===== src/rtl/periph_ctrl.sv =====
// periph_ctrl -- memory-mapped peripheral block on the CPU data bus.
//
// Claims every access whose addr[31:28] equals PERIPH_NIB. It holds a reload
// timer with an interrupt, plus LED, switch and 7-segment digit registers.
// Only addr[4:2] selects the register, so addr[27:5] aliases across the
// window and addr[1:0] is ignored.
//
//   offset 0  TH       RW 32      timer reload value
//   offset 1  TL       RW 32      timer count
//   offset 2  TCON     RW 3       [0] run, [1] irq enable, [2] irq status
//   offset 3  LED      RW LED_W
//   offset 4  SW       RO SW_W    writes ignored
//   offset 5  DIGI     RW DIGI_W  {an[3:0], seg[7:0]}
//   offset 6  SYSTICK  RO 32      free-running counter, only with PERIPH_SYSTICK_EN
//   offset 7  unmapped            reads 0
//
// Build option: define PERIPH_SYSTICK_EN to add the SYSTICK counter. Without
// it, offset 6 reads 0 in the same way as offset 7.
//
// Ports:
//   clk     in   1       system clock; all state updates on posedge
//   reset   in   1       asynchronous, active-high reset
//   rd      in   1       read strobe
//   wr      in   1       write strobe
//   addr    in   32      byte address
//   wdata   in   32      write data
//   rdata   out  32      combinational read data; 0 unless rd is high and the block is selected
//   switch  in   SW_W    board switches, sampled combinationally on read
//   led     out  LED_W   LED register
//   digi    out  DIGI_W  7-segment register
//   irqout  out  1       timer interrupt request (TCON[2]), level
module periph_ctrl #(
    parameter logic [3:0]  PERIPH_NIB = 4'h4,
    parameter int unsigned LED_W      = 8,
    parameter int unsigned SW_W       = 8,
    parameter int unsigned DIGI_W     = 12
) (
    input  logic              clk,
    input  logic              reset,
    input  logic              rd,
    input  logic              wr,
    input  logic [31:0]       addr,
    input  logic [31:0]       wdata,
    output logic [31:0]       rdata,
    input  logic [SW_W-1:0]   switch,
    output logic [LED_W-1:0]  led,
    output logic [DIGI_W-1:0] digi,
    output logic              irqout
);

    logic [31:0]       r_th;
    logic [31:0]       r_tl;
    logic [2:0]        r_tcon;
    logic [LED_W-1:0]  r_led;
    logic [DIGI_W-1:0] r_digi;
`ifdef PERIPH_SYSTICK_EN
    logic [31:0]       r_systick;
`endif

    logic        w_sel;
    logic [2:0]  w_off;
    logic        w_wr;
    logic        w_wr_th;
    logic        w_wr_tl;
    logic        w_wr_tcon;
    logic        w_wr_led;
    logic        w_wr_digi;
    logic        w_tl_max;
    logic        w_irq_set;
    logic [31:0] w_rdata;
    logic        w_unused;

    assign w_sel     = (addr[31:28] == PERIPH_NIB);
    assign w_off     = addr[4:2];
    assign w_wr      = wr && w_sel;
    assign w_wr_th   = w_wr && (w_off == 3'd0);
    assign w_wr_tl   = w_wr && (w_off == 3'd1);
    assign w_wr_tcon = w_wr && (w_off == 3'd2);
    assign w_wr_led  = w_wr && (w_off == 3'd3);
    assign w_wr_digi = w_wr && (w_off == 3'd5);

    assign w_tl_max  = (r_tl == 32'hFFFF_FFFF);
    // A CPU write to TL pre-empts the reload on the same edge, so that edge
    // cannot raise the interrupt either.
    assign w_irq_set = r_tcon[0] && r_tcon[1] && w_tl_max && !w_wr_tl;

    // Address bits outside the decode and high write-data bits are deliberately ignored.
    assign w_unused  = ^{addr[27:5], addr[1:0], wdata};

    always_ff @(posedge clk or posedge reset) begin
        if (reset) begin
            r_th   <= '0;
            r_tl   <= '0;
            r_tcon <= '0;
            r_led  <= '0;
            r_digi <= '0;
        end else begin
            // The reload reads r_th before this edge, so a same-edge TH write
            // only affects the next reload.
            if (w_wr_th) begin
                r_th <= wdata;
            end

            if (w_wr_tl) begin
                r_tl <= wdata;
            end else if (r_tcon[0]) begin
                r_tl <= w_tl_max ? r_th : r_tl + 32'd1;
            end

            // A hardware interrupt on the same edge as a TCON write is OR-ed
            // into the status bit, so the interrupt is never lost.
            if (w_wr_tcon) begin
                r_tcon <= {wdata[2] | w_irq_set, wdata[1:0]};
            end else if (w_irq_set) begin
                r_tcon[2] <= 1'b1;
            end

            if (w_wr_led) begin
                r_led <= wdata[LED_W-1:0];
            end

            if (w_wr_digi) begin
                r_digi <= wdata[DIGI_W-1:0];
            end
        end
    end

`ifdef PERIPH_SYSTICK_EN
    always_ff @(posedge clk or posedge reset) begin
        if (reset) begin
            r_systick <= '0;
        end else begin
            r_systick <= r_systick + 32'd1;
        end
    end
`endif

    always_comb begin
        w_rdata = '0;
        if (rd && w_sel) begin
            case (w_off)
                3'd0:    w_rdata = r_th;
                3'd1:    w_rdata = r_tl;
                3'd2:    w_rdata = 32'(r_tcon);
                3'd3:    w_rdata = 32'(r_led);
                3'd4:    w_rdata = 32'(switch);
                3'd5:    w_rdata = 32'(r_digi);
`ifdef PERIPH_SYSTICK_EN
                3'd6:    w_rdata = r_systick;
`endif
                default: w_rdata = '0;
            endcase
        end
    end

    assign rdata  = w_rdata;
    assign led    = r_led;
    assign digi   = r_digi;
    assign irqout = r_tcon[2];

endmodule


===== config.mk =====
export PLATFORM = ihp-sg13g2
export DESIGN_NAME = periph_ctrl
export DESIGN_NICKNAME = d
export VERILOG_FILES = /design/src/rtl/periph_ctrl.sv
export SDC_FILE = /design/constraint.sdc
export NUM_CORES = 1
export LEC_CHECK = 0
export ABC_AREA = 1
export BUFFER_PORTS_ARGS = -buffer_cell sg13g2_buf_2
export CAP_MARGIN = 20
export CORE_AREA = 20 20 157 160
export DETAILED_ROUTE_END_ITERATION = 7
export DIE_AREA = 0 0 177 180
export PLACE_DENSITY_LB_ADDON = 0.12
export REMOVE_ABC_BUFFERS = 1
export SLEW_MARGIN = 10
export SYNTH_ARGS = -nofsm -noshare
export SYNTH_HDL_FRONTEND = slang
export SYNTH_SLANG_ARGS = --single-unit

===== constraint.sdc =====
create_clock -name clk -period 2.81 [get_ports clk]
set_clock_uncertainty 0.15 [all_clocks]
set_input_delay 0.562 -clock clk [delete_from_list [all_inputs] [get_ports clk]]
set_output_delay 0.562 -clock clk [all_outputs]
set_load 0.01 [all_outputs]

==> results of run 1 <==
-- critical path: cells and delay by family, from the launching register on --
family          cells  cell delay (ns)
compound gates      2             0.17
buf+inv             2             0.37
flops               1             0.24
simple gates        8             1.42
-- cell type report --
cell class | count | area, µm²
Clock buffer | 17 | 392
Clock inverter | 9 | 49.0
Fill cell | 1103 | 7860
Inverter | 93 | 506
Multi-Input combinational cell | 452 | 4040
Sequential cell | 87 | 4260
Timing Repair Buffer | 174 | 1500
-- synthesized netlist by cell type (5+ instances only) --
cell / number
sg13g2_nand2b_1: 10
sg13g2_nor2b_1: 6
sg13g2_mux2_1: 7
sg13g2_nor3_1: 5
sg13g2_a221oi_1: 5
sg13g2_nand2_2: 6
sg13g2_o21ai_1: 84
sg13g2_dfrbpq_1: 87
sg13g2_nor2_1: 62
sg13g2_nand3_1: 11
sg13g2_a22oi_1: 43
sg13g2_a21oi_1: 72
sg13g2_nand2_1: 116
sg13g2_buf_1: 27
sg13g2_inv_1: 93
sg13g2_nor3_2: 5
sg13g2_buf_8: 5
sg13g2_nand4_1: 8
-- state kept, by name, summed over array words and instances, names as in the netlist --
| register | cells |
|---|---|
| digi | 12 |
| led | 8 |
| r_tcon | 3 |
| r_th | 32 |
| r_tl | 32 |
-- metal layers --
metal / global-route usage [%] / up-vias / part of all wire, %
Metal1: - / 2608 / -
Metal2: 21.8 / 2361 / 50
Metal3: 15.5 / 71 / 48
Metal4: 0.0557 / 0 / 1.8
Metal5: 0 / - / 0
-- report_power, final --
group / internal [mW] / switching [mW]
Clock: 0.439 / 0.333
Sequential: 2.03 / 0.163
Combinational: 0.266 / 0.372
-- metrics by stage --
step | power [mW] | setup TNS [ns] | utilization, %
3_3_place_gp | 2.81 | 0 | 55.4
2_1_floorplan | 2.62 | -16.21 | -
5_1_grt | 3.78 | 0 | 57.8
3_5_place_dp | 2.84 | 0 | 55.4
6_report | 3.61 | 0 | 57.8
4_1_cts | 3.62 | 0 | 57.8
-- kinds of logic after synthesis --
logic type	after synthesis	synth area share [%]
AO/OA/AOI/OAI	206	21.6
XOR/XNOR	4	0.633
buffers and inverters	129	9.46
flip-flops	87	46.5
multiplexers	7	1.38
AND/OR/NAND/NOR	235	20.5
-- final timing paths --
| check | endpoint | slack [ns] | cells past startpoint |
|---|---|---|---|
| min | digi[3] | 0.16 | 2 |
| max reg2reg | r_tl[4] | 0.30 | 12 |
| min in group asynchronous | r_th[15] | 0.34 | 2 |
| max | r_tl[4] | 0.30 | 12 |
| max in group asynchronous | r_th[5] | 1.39 | 5 |
| min reg2reg | digi[3] | 0.16 | 2 |
==> load_flow_metrics.sql, run 1 <==
INSERT INTO impl_metrics (metric_group, metric, value, unit) VALUES
('timing', 'worst_slew_pin_slew', '0.387', 'ns'),
('critical_path', 'critical_path.startpoint', 'r_tl[0]', ''),
('timing', 'worst_hold_slack', '0.162', 'ns'),
('synth', 'synthTopCellsByArea', 'sg13g2_dfrbpq_1, sg13g2_nand2_1, sg13g2_o21ai_1', ''),
('synth', 'post_synth_instance_area', '0.00917', 'mm²'),
('synth', 'synthesis.area_per_instance', '13.7', 'µm²'),
('hold_path', 'timing.hold.worst.start', 'digi[3]', ''),
('detailed_routing', 'count_of_unresolved_drc_violations_after_routing', '0', ''),
('clock_network', 'clkSinkCount', '87', ''),
('synth', 'synth_ff_type', 'sg13g2_dfrbpq_1', ''),
('detailed_routing', 'detail_route.wirelength', '21600', 'µm'),
('critical_path', 'worstPathRequired', '2.86', 'ns'),
('timing', 'fanout_violations', '1', ''),
('grt', 'grt_max_degree', '17', ''),
('clock_network', 'cts_inserted_buffers', '17', ''),
('critical_path', 'critical_path.reg2reg.startpoint', 'r_tl[0]', ''),
('floorplan', 'well_tap_count', '0', ''),
('timing', 'slew-limit-headroom', '84.6', '%'),
('detailed_routing', 'postRouteAntennaNets', '0', ''),
('finish', 'finish.net_count', '901', ''),
('grt', 'global_route_wire_length_before_repair', '34100', 'µm'),
('timing', 'setup_violations', '0', ''),
('status', 'status', 'finished with violations', ''),
('timing', 'layout_worst_path_cycle_share', '89.3', '%'),
('detailed_routing', 'metal4RoutedLength', '399', 'µm'),
('clock_network', 'cts_hold_buffers', '0', ''),
('finish', 'layoutNonFillerInstCount', '832', ''),
('critical_path', 'cp_slowest_stage_delay', '0.27', 'ns'),
('clock_network', 'tritoncts', 'built', ''),
('floorplan', 'fp.dieH', '180', 'µm'),
('finish', 'fraction_of_layout_cells_with_a_size_suffix_above_1', '16.8', '%'),
('detailed_routing', 'drt_iter0_drc', '195', ''),
('floorplan', 'rows', '36', ''),
('critical_path', 'criticalPathCategory', 'flip-flop to flip-flop', ''),
('timing', 'final-max-slew-violation-count', '0', ''),
('critical_path', 'critical_path_peak_fanout', '7', ''),
('critical_path', 'setup.worst_path.end_class', 'flip-flop', ''),
('detailed_routing', 'vias', '5040', ''),
('clock_network', 'clk_transition_reported_paths', '0.04', 'ns'),
('detailed_routing', 'metal2_wirelength', '10800', 'µm'),
('synth', 'synthDominantCellAreaShare', '46.5', '%'),
('job', 'max_cap_viol_count', '0', ''),
('finish', 'mostFrequentLayoutCell', 'sg13g2_nand2_1', ''),
('placement', 'postPlaceCellArea', '0.0103', 'mm²'),
('synth', 'synth_cells', '668', ''),
('detailed_routing', 'via_per_inst', '6.06', ''),
('grt', 'grt_util_all_layers', '9.19', '%'),
('placement', 'placed_cells', '806', ''),
('synth', 'netlist.top_cell.by_area', 'sg13g2_dfrbpq_1', ''),
('floorplan', 'coreArea', '0.0186', 'mm²'),
('hold_path', 'timing.hold.worst.class', 'flip-flop to flip-flop', ''),
('placement', 'place.gp.congestion', '0.529', ''),
('synth', 'synth-seq-cells', '87', ''),
('placement', 'hpwl', '17000', 'µm'),
('critical_path', 'timing.critical_path.arrival', '2.56', 'ns'),
('timing', 'layout_setup_ws', '0.302', 'ns'),
('clock_network', 'insertion_delay', '0.34', 'ns'),
('floorplan', 'die_w', '177', 'µm'),
('finish', 'design_area', '0.0108', 'mm²'),
('detailed_routing', 'router_iterations_before_antenna_repair', '4', ''),
('clock_network', 'htree_levels', '4', ''),
('floorplan', 'start_util', '49.3', '%'),
('timing', 'finalWorstPathRequiredPeriod', '2.51', 'ns'),
('placement', 'io_buffer_count', '103', ''),
('power_and_ir_drop', 'vdd_drop_max', '4.99', 'mV'),
('finish', 'antennaDiodeCount', '0', ''),
('critical_path', 'timing.critical_path.slowest_stage_cell', 'sg13g2_nand4_1', ''),
('grt', 'antenna_violations_before_repair', '0', ''),
('status', 'violations_in_the_final_reports', 'max-fanout violations', ''),
('synth', 'synthDistinctLibCells', '27', ''),
('detailed_routing', 'dr_wl_metal3', '10400', 'µm');
Note: power is estimated with default switching activity, not from simulation.
==> run 2: changes to the inputs <==
Settings changed: PLACE_DENSITY set to 0.79, PLACE_DENSITY_LB_ADDON 0.12 to not set.
Clock period 2.81 ns to 3.2 ns, I/O delays scaled along.
==> run 2 against run 1 <==
Net effect:
- the run still ends with max-fanout violations unresolved
- clock-buffer cell count is the same
- die area is the same
- combinational power shrank 12%
- global-route usage shrank 0.28 points
- first-iteration DRC count grew 65%
- sequential power shrank 12%
- design area shrank 1.0%
- register-to-register slack gained 0.28 ns
- utilization shrank 0.60 points
- critical path depth shrank 2
- largest power group unchanged
- highest routed layer is now Metal5
==> load_flow_metrics.sql, run 2 (same netlist as run 1, synthesis figures left out) <==
INSERT INTO impl_metrics (metric_group, metric, value, unit) VALUES
('clock_network', 'cts_resized', '0', ''),
('critical_path', 'worstPathRequired', '2.41', 'ns'),
('finish', 'most-common-layout-cells', 'sg13g2_nand2_1, sg13g2_buf_2, sg13g2_inv_1', ''),
('timing', 'setup_violations', '0', ''),
('detailed_routing', 'detail_route.wirelength', '21000', 'µm'),
('critical_path', 'r2r_cells', '11', ''),
('finish', 'finish.net_count', '889', ''),
('critical_path', 'setup.worst_path.end_class', 'output pin', ''),
('grt', 'antenna_violations_before_repair', '0', ''),
('power_and_ir_drop', 'seq_power_share', '60.9', '%'),
('floorplan', 'coreArea', '0.0186', 'mm²'),
('timing', 'finalHoldViolCount', '0', ''),
('timing', 'fanout_violations', '1', ''),
('detailed_routing', 'drt_iter0_drc', '322', ''),
('placement', 'place.gp.congestion', '0.540', ''),
('finish', 'total_area_of_sequential_cells', '0.00426', 'mm²'),
('detailed_routing', 'router_iterations_before_antenna_repair', '5', ''),
('job', 'max_cap_viol_count', '0', ''),
('clock_network', 'clkSinkCount', '87', ''),
('power_and_ir_drop', 'part_of_the_power_in_the_clock_network', '21.4', '%'),
('placement', 'hpwl', '16600', 'µm'),
('hold_path', 'timing.hold.worst.start', 'r_th[11]', ''),
('power_and_ir_drop', 'cell_internal_pwr', '2.40', 'mW'),
('floorplan', 'start_util', '49.3', '%'),
('power_and_ir_drop', 'power.share.switching', '24.0', '%'),
('power_and_ir_drop', 'total_power', '3.16', 'mW'),
('finish', 'fraction_of_layout_cells_with_a_size_suffix_above_1', '17.0', '%'),
('placement', 'io_buffer_count', '103', ''),
('finish', 'fill_cells', '1075', ''),
('detailed_routing', 'detail_route.wl_per_cell', '25.7', 'µm'),
('critical_path', 'criticalPathCategory', 'primary input to output pin', ''),
('clock_network', 'tritoncts', 'built', ''),
('power_and_ir_drop', 'comb_power_share', '17.7', '%'),
('hold_path', 'min_delay_worst_endpoint', 'r_th[11]', ''),
('finish', 'area_growth_syn_to_layout', '16.0', '%'),
('clock_network', 'ctsLongestPathBuffers', '2', ''),
('timing', 'final-max-slew-violation-count', '0', ''),
('power_and_ir_drop', 'power_density', '297', 'mW/mm²'),
('clock_network', 'postCtsSetupRepairBufs', '0', ''),
('finish', 'antennaDiodeCount', '0', ''),
('finish', 'multiInputGateArea', '0.00404', 'mm²'),
('timing', 'layout_worst_path_cycle_share', '83.7', '%'),
('critical_path', 'reg2reg_slack', '0.58', 'ns'),
('timing', 'worst_hold_slack', '0.171', 'ns'),
('floorplan', 'well_tap_count', '0', ''),
('hold_path', 'timing.hold.worst.class', 'flip-flop to flip-flop', ''),
('grt', 'grt_pass1_vias', '5160', ''),
('timing', 'fmaxAchievable', '373', 'MHz'),
('detailed_routing', 'postRouteAntennaNets', '0', ''),
('power_and_ir_drop', 'power_leakage', '548', 'nW'),
('detailed_routing', 'count_of_unresolved_drc_violations_after_routing', '0', ''),
('timing', 'rsz0062_at_grt', 'no', ''),
('clock_network', 'cts_hold_buffers', '0', ''),
('critical_path', 'critical_path_peak_fanout', '8', ''),
('hold_path', 'whs_path_depth', '2', ''),
('grt', 'grt_max_degree', '17', ''),
('floorplan', 'rows', '36', ''),
('grt', 'grt_util_all_layers', '8.91', '%'),
('critical_path', 'timing.critical_path.arrival', '1.89', 'ns'),
('critical_path', 'worst_r2r_endpoint', 'r_tl[6]', ''),
('timing', 'finalWorstPathRequiredPeriod', '2.68', 'ns'),
('critical_path', 'critical_path.reg2reg.startpoint', 'r_tl[1]', ''),
('clock_network', 'cts_inserted_buffers', '17', ''),
('detailed_routing', 'via_per_inst', '6.16', ''),
('timing', 'slew-limit-headroom', '84.3', '%'),
('finish', 'mostFrequentLayoutCell', 'sg13g2_nand2_1', ''),
('clock_network', 'clk_transition_reported_paths', '0.04', 'ns'),
('finish', 'finish.utilization', '57.2', '%'),
('floorplan', 'fp.dieH', '180', 'µm'),
('critical_path', 'critical_path.startpoint', 'addr[2]', ''),
('power_and_ir_drop', 'vdd_drop_max', '4.81', 'mV'),
('floorplan', 'die_area', '0.0319', 'mm²'),
('grt', 'grt_overflow', '0', ''),
('status', 'violations_in_the_final_reports', 'max-fanout violations', ''),
('timing', 'worst_slew_pin_slew', '0.395', 'ns'),
('status', 'status', 'finished with violations', ''),
('detailed_routing', 'vias', '5052', ''),
('floorplan', 'die_w', '177', 'µm'),
('floorplan', 'boundaryPins', '129', ''),
('power_and_ir_drop', 'p_switching', '0.760', 'mW'),
('clock_network', 'clock_tree.root_cell', 'sg13g2_buf_4', ''),
('clock_network', 'htree_levels', '4', ''),
('grt', 'global_route_wire_length_before_repair', '32800', 'µm'),
('clock_network', 'insertion_delay', '0.35', 'ns'),
('critical_path', 'start_kind', 'primary input', '');
run 2: layout make-up:
| cell class | instances | area share [%] |
|---|---|---|
| Multi-Input combinational cell | 452 | 38.0 |
| Inverter | 93 | 4.76 |
| Clock inverter | 9 | 0.460 |
| Clock buffer | 17 | 3.68 |
| Timing Repair Buffer | 162 | 13.1 |
| Sequential cell | 87 | 40.0 |
run 2: worst max path at each step:
stage           endpoint  slack (ns)  depth (start not counted)
4_1_cts         rdata[4]        0.53                          7
3_3_place_gp   rdata[30]        0.57                         10
2_1_floorplan   r_tl[26]       -0.45                          8
3_5_place_dp   rdata[26]        0.52                         10
5_1_grt          r_tl[6]        0.25                         11
6_report       rdata[26]        0.52                         10
run 2: critical path, cell delays in order:
cell,delay (ns)
sg13g2_buf_2,0.07
sg13g2_inv_1,0.04
sg13g2_nor2_1,0.08
sg13g2_nand2_1,0.19
sg13g2_inv_1,0.23
sg13g2_buf_4,0.20
sg13g2_buf_2,0.15
sg13g2_a22oi_1,0.08
sg13g2_nor2_1,0.09
sg13g2_buf_2,0.11
run 2: metal layers:
| layer | vias to the layer above | GRT usage (%) | wire length (µm) |
|---|---|---|---|
| Metal5 | - | 0 | 24 |
| Metal4 | 4 | 0.265 | 885 |
| Metal3 | 144 | 14.3 | 9510 |
| Metal2 | 2318 | 21.9 | 10600 |
| Metal1 | 2586 | - | - |
run 2: through the flow:
stage	instances	area (µm²)	TNS, ns	setup slack [ns]
floorplan	632	8810	-6.57	-0.454
global placement	794	10200	0	0.566
detailed placement	794	10200	0	0.521
CTS	820	10600	0	0.531
global route	820	10600	0	0.253
finish	820	10600	0	0.522
run 2: power by group through the flow:
stage          clock (mW)  sequential, mW  combinational (mW)
2_1_floorplan           0            1.91               0.389
3_3_place_gp            0            1.93               0.525
3_5_place_dp            0            1.94               0.551
4_1_cts             0.681            1.92               0.557
5_1_grt             0.722            1.95               0.633
6_report            0.677            1.93               0.561
==> run 3: changes to the inputs <==
Settings changed: ABC_AREA 1 to 0, CORE_AREA 20 20 157 160 to 20 20 159 162, DIE_AREA 0 0 177 180 to 0 0 179 182.
Clock period 3.2 ns to 2.72 ns, I/O delays scaled along.
==> run 3 against run 2 <==
Net effect:
- the run still ends with max-fanout violations unresolved
- global-route usage grew 0.054 points
- routed wire length rose by 2.1%
- sequential power increased by 18%
- cell count down 16%
- critical endpoint is now rdata[16]
- largest power group unchanged
- via count decreased by 6.1%
- utilization increased by 1.1 points
==> load_flow_metrics.sql, run 3 <==
INSERT INTO impl_metrics (metric_group, metric, value, unit) VALUES
('status', 'status', 'finished with violations', ''),
('status', 'violations_in_the_final_reports', 'max-fanout violations', ''),
('detailed_routing', 'router_iterations_before_antenna_repair', '4', ''),
('hold_path', 'whs_path_depth', '2', ''),
('power_and_ir_drop', 'comb_power_share', '15.3', '%'),
('detailed_routing', 'detail_route.wl_per_cell', '31.3', 'µm'),
('floorplan', 'die_w', '179', 'µm'),
('grt', 'grt_max_degree', '17', ''),
('synth', 'post_synth_instance_area', '0.00941', 'mm²'),
('grt', 'global_route_wire_length_before_repair', '33600', 'µm'),
('grt', 'grt_overflow', '0', ''),
('job', 'max_cap_viol_count', '0', ''),
('clock_network', 'insertion_delay', '0.29', 'ns'),
('detailed_routing', 'postRouteAntennaNets', '0', ''),
('clock_network', 'cts_inserted_buffers', '17', ''),
('clock_network', 'postCtsSetupRepairBufs', '0', ''),
('critical_path', 'timing.critical_path.buf_inv', '4', ''),
('power_and_ir_drop', 'vdd_drop_max', '8.40', 'mV'),
('synth', 'synth.yosys.seq_area_share', '45.3', '%'),
('synth', 'synth-seq-cells', '87', ''),
('critical_path', 'critical-path-top-cell-by-count', 'sg13g2_buf_2', ''),
('synth', 'synthTopCellsByArea', 'sg13g2_dfrbpq_1, sg13g2_mux2_1, sg13g2_a22oi_1', ''),
('placement', 'io_buffer_count', '103', ''),
('timing', 'finalHoldViolCount', '0', ''),
('grt', 'grt_pass1_vias', '4908', ''),
('synth', 'synth_top_cells_by_count', 'sg13g2_dfrbpq_1, sg13g2_mux2_1, sg13g2_a22oi_1, sg13g2_nor2_1, sg13g2_nand2_1', ''),
('clock_network', 'clkSinkCount', '87', ''),
('critical_path', 'critical_path.reg2reg.startpoint', 'r_tl[0]', ''),
('critical_path', 'timing.critical_path.arrival', '1.63', 'ns'),
('critical_path', 'worstPathRequired', '2.03', 'ns'),
('synth', 'netlist.top_cell.by_area', 'sg13g2_dfrbpq_1', ''),
('floorplan', 'fp.dieH', '182', 'µm'),
('critical_path', 'criticalPathCategory', 'primary input to output pin', ''),
('hold_path', 'timing.hold.worst.class', 'flip-flop to flip-flop', ''),
('critical_path', 'crit_path_cell_trace', 'buf_2 -> inv_1 -> and2_1 -> buf_1 -> a22oi_1 -> nor2_1 -> buf_2', ''),
('critical_path', 'critical_path.startpoint', 'addr[3]', ''),
('detailed_routing', 'vias', '4743', ''),
('detailed_routing', 'via_per_inst', '6.91', ''),
('placement', 'postPlaceCellArea', '0.0102', 'mm²'),
('critical_path', 'critPathTopFamily', 'buffers and inverters', ''),
('finish', 'fraction_of_layout_cells_with_a_size_suffix_above_1', '19.0', '%'),
('power_and_ir_drop', 'p_switching', '0.952', 'mW'),
('timing', 'layout_setup_ws', '0.400', 'ns'),
('floorplan', 'boundaryPins', '129', ''),
('finish', 'most-common-layout-cells', 'sg13g2_buf_2, sg13g2_dfrbpq_1, sg13g2_mux2_1', ''),
('synth', 'synthDominantCellAreaShare', '45.3', '%'),
('grt', 'grt_util_all_layers', '8.96', '%'),
('timing', 'finalWorstPathRequiredPeriod', '2.32', 'ns'),
('critical_path', 'critical_path_cell_count', '7', ''),
('floorplan', 'well_tap_count', '0', ''),
('timing', 'layout_worst_path_cycle_share', '85.3', '%'),
('clock_network', 'clk_transition_reported_paths', '0.03', 'ns'),
('clock_network', 'cts_resized', '0', ''),
('floorplan', 'die_area', '0.0326', 'mm²'),
('clock_network', 'cts_hold_buffers', '0', ''),
('detailed_routing', 'drt_iter0_drc', '240', ''),
('clock_network', 'ctsLongestPathBuffers', '2', ''),
('power_and_ir_drop', 'seq_power_share', '54.0', '%'),
('timing', 'fanout_violations', '1', ''),
('finish', 'area_growth_syn_to_layout', '16.9', '%'),
('finish', 'fill_cells', '987', ''),
('timing', 'rsz0062_at_grt', 'no', ''),
('timing', 'final-max-slew-violation-count', '0', ''),
('critical_path', 'timing.critical_path.slowest_stage_cell', 'sg13g2_and2_1', ''),
('placement', 'hpwl', '16700', 'µm'),
('placement', 'placement.setup.worst_slack', '0.407', 'ns'),
('hold_path', 'timing.hold.worst.start', 'r_th[1]', ''),
('detailed_routing', 'detail_route.wirelength', '21500', 'µm'),
('critical_path', 'setup.worst_path.end_class', 'output pin', ''),
('placement', 'place.gp.congestion', '0.571', ''),
('finish', 'antennaDiodeCount', '0', ''),
('critical_path', 'r2r_cells', '7', ''),
('synth', 'synth_cells', '549', ''),
('critical_path', 'start_kind', 'primary input', ''),
('finish', 'mostFrequentLayoutCell', 'sg13g2_buf_2', ''),
('clock_network', 'clock_tree.root_cell', 'sg13g2_buf_8', ''),
('synth', 'synth_ff_type', 'sg13g2_dfrbpq_1', ''),
('synth', 'synthesis.area_per_instance', '17.1', 'µm²'),
('synth', 'synth.most_common_cell', 'sg13g2_dfrbpq_1', ''),
('timing', 'slew-limit-headroom', '87.8', '%'),
('critical_path', 'critical_path_peak_fanout', '8', ''),
('finish', 'design_area', '0.0110', 'mm²'),
('detailed_routing', 'count_of_unresolved_drc_violations_after_routing', '0', ''),
('power_and_ir_drop', 'part_of_the_power_in_the_clock_network', '30.8', '%'),
('floorplan', 'coreArea', '0.0189', 'mm²'),
('grt', 'antenna_violations_before_repair', '0', ''),
('power_and_ir_drop', 'cell_internal_pwr', '3.27', 'mW'),
('timing', 'setup_violations', '0', ''),
('finish', 'finish.net_count', '755', ''),
('synth', 'yosys_warnings', '1', ''),
('synth', 'synthDistinctLibCells', '30', ''),
('timing', 'fmaxAchievable', '431', 'MHz'),
('power_and_ir_drop', 'power_leakage', '566', 'nW'),
('clock_network', 'tritoncts', 'built', ''),
('power_and_ir_drop', 'power.share.switching', '22.5', '%'),
('critical_path', 'cp_slowest_stage_delay', '0.25', 'ns'),
('clock_network', 'htree_levels', '4', ''),
('floorplan', 'rows', '36', ''),
('floorplan', 'start_util', '49.8', '%'),
('timing', 'worst_slew_pin_slew', '0.307', 'ns'),
('power_and_ir_drop', 'power_density', '384', 'mW/mm²');
run 3: cell families after synthesis:
kind of cell,after synthesis,synth area share (%)
AO/OA/AOI/OAI,127,14.3
XOR/XNOR,13,2.01
buffers and inverters,71,7.56
flip-flops,87,45.3
multiplexers,66,13.2
AND/OR/NAND/NOR,185,17.7
run 3: cell type report:
type                       count  area, µm²  area share (%)
clock buffer                  17        749            6.81
clock inverter                 9       49.0           0.445
inverter                      10       54.4           0.495
multi-input combinational    391       4430            40.3
sequential                    87       4260            38.7
timing repair buffer         172       1450            13.2
run 3: power groups by stage:
| stage | Clock, mW | Sequential [mW] | Combinational [mW] |
|---|---|---|---|
| after global placement | 0 | 2.27 | 0.599 |
| after detailed placement | 0 | 2.28 | 0.625 |
| after floorplan | 0 | 2.23 | 0.445 |
| after CTS | 1.31 | 2.27 | 0.635 |
| after global routing | 1.36 | 2.31 | 0.710 |
| final | 1.30 | 2.28 | 0.646 |
run 3: per-stage QoR:
stage / util (%) / setup TNS, ns / hold slack [ns] / total power, mW / std cells
final: 58.3 / 0 / 0.156 / 4.22 / 686
after global routing: 58.3 / 0 / 0.174 / 4.38 / 686
after CTS: 58.3 / 0 / 0.154 / 4.22 / 686
after detailed placement: 54.0 / 0 / 0.145 / 2.91 / 660
after global placement: 54.0 / 0 / 0.137 / 2.87 / 660
after floorplan: - / -5.04 / 0.122 / 2.68 / 488
run 3: metal layers:
layer / wire length, µm / track usage (%)
Metal5: 13 / 0
Metal4: 794 / 0
Metal3: 9940 / 14.7
Metal2: 10700 / 21.8
run 3: final timing paths:
check                             to  slack (ns)
setup / recovery           rdata[16]        0.40
hold / removal               r_th[1]        0.16
setup reg to reg            r_tl[18]        0.87
hold reg to reg              r_th[1]        0.16
max in group asynchronous   r_th[14]        1.36
min in group asynchronous   r_th[10]        0.40
run 3: worst reg2reg max path: stages (launching register included):
cell,delay (ns)
sg13g2_dfrbpq_1,0.26
sg13g2_and4_1,0.21
sg13g2_buf_1,0.18
sg13g2_and4_1,0.26
sg13g2_buf_1,0.20
sg13g2_nand4_1,0.22
sg13g2_xor2_1,0.15
sg13g2_a22oi_1,0.10
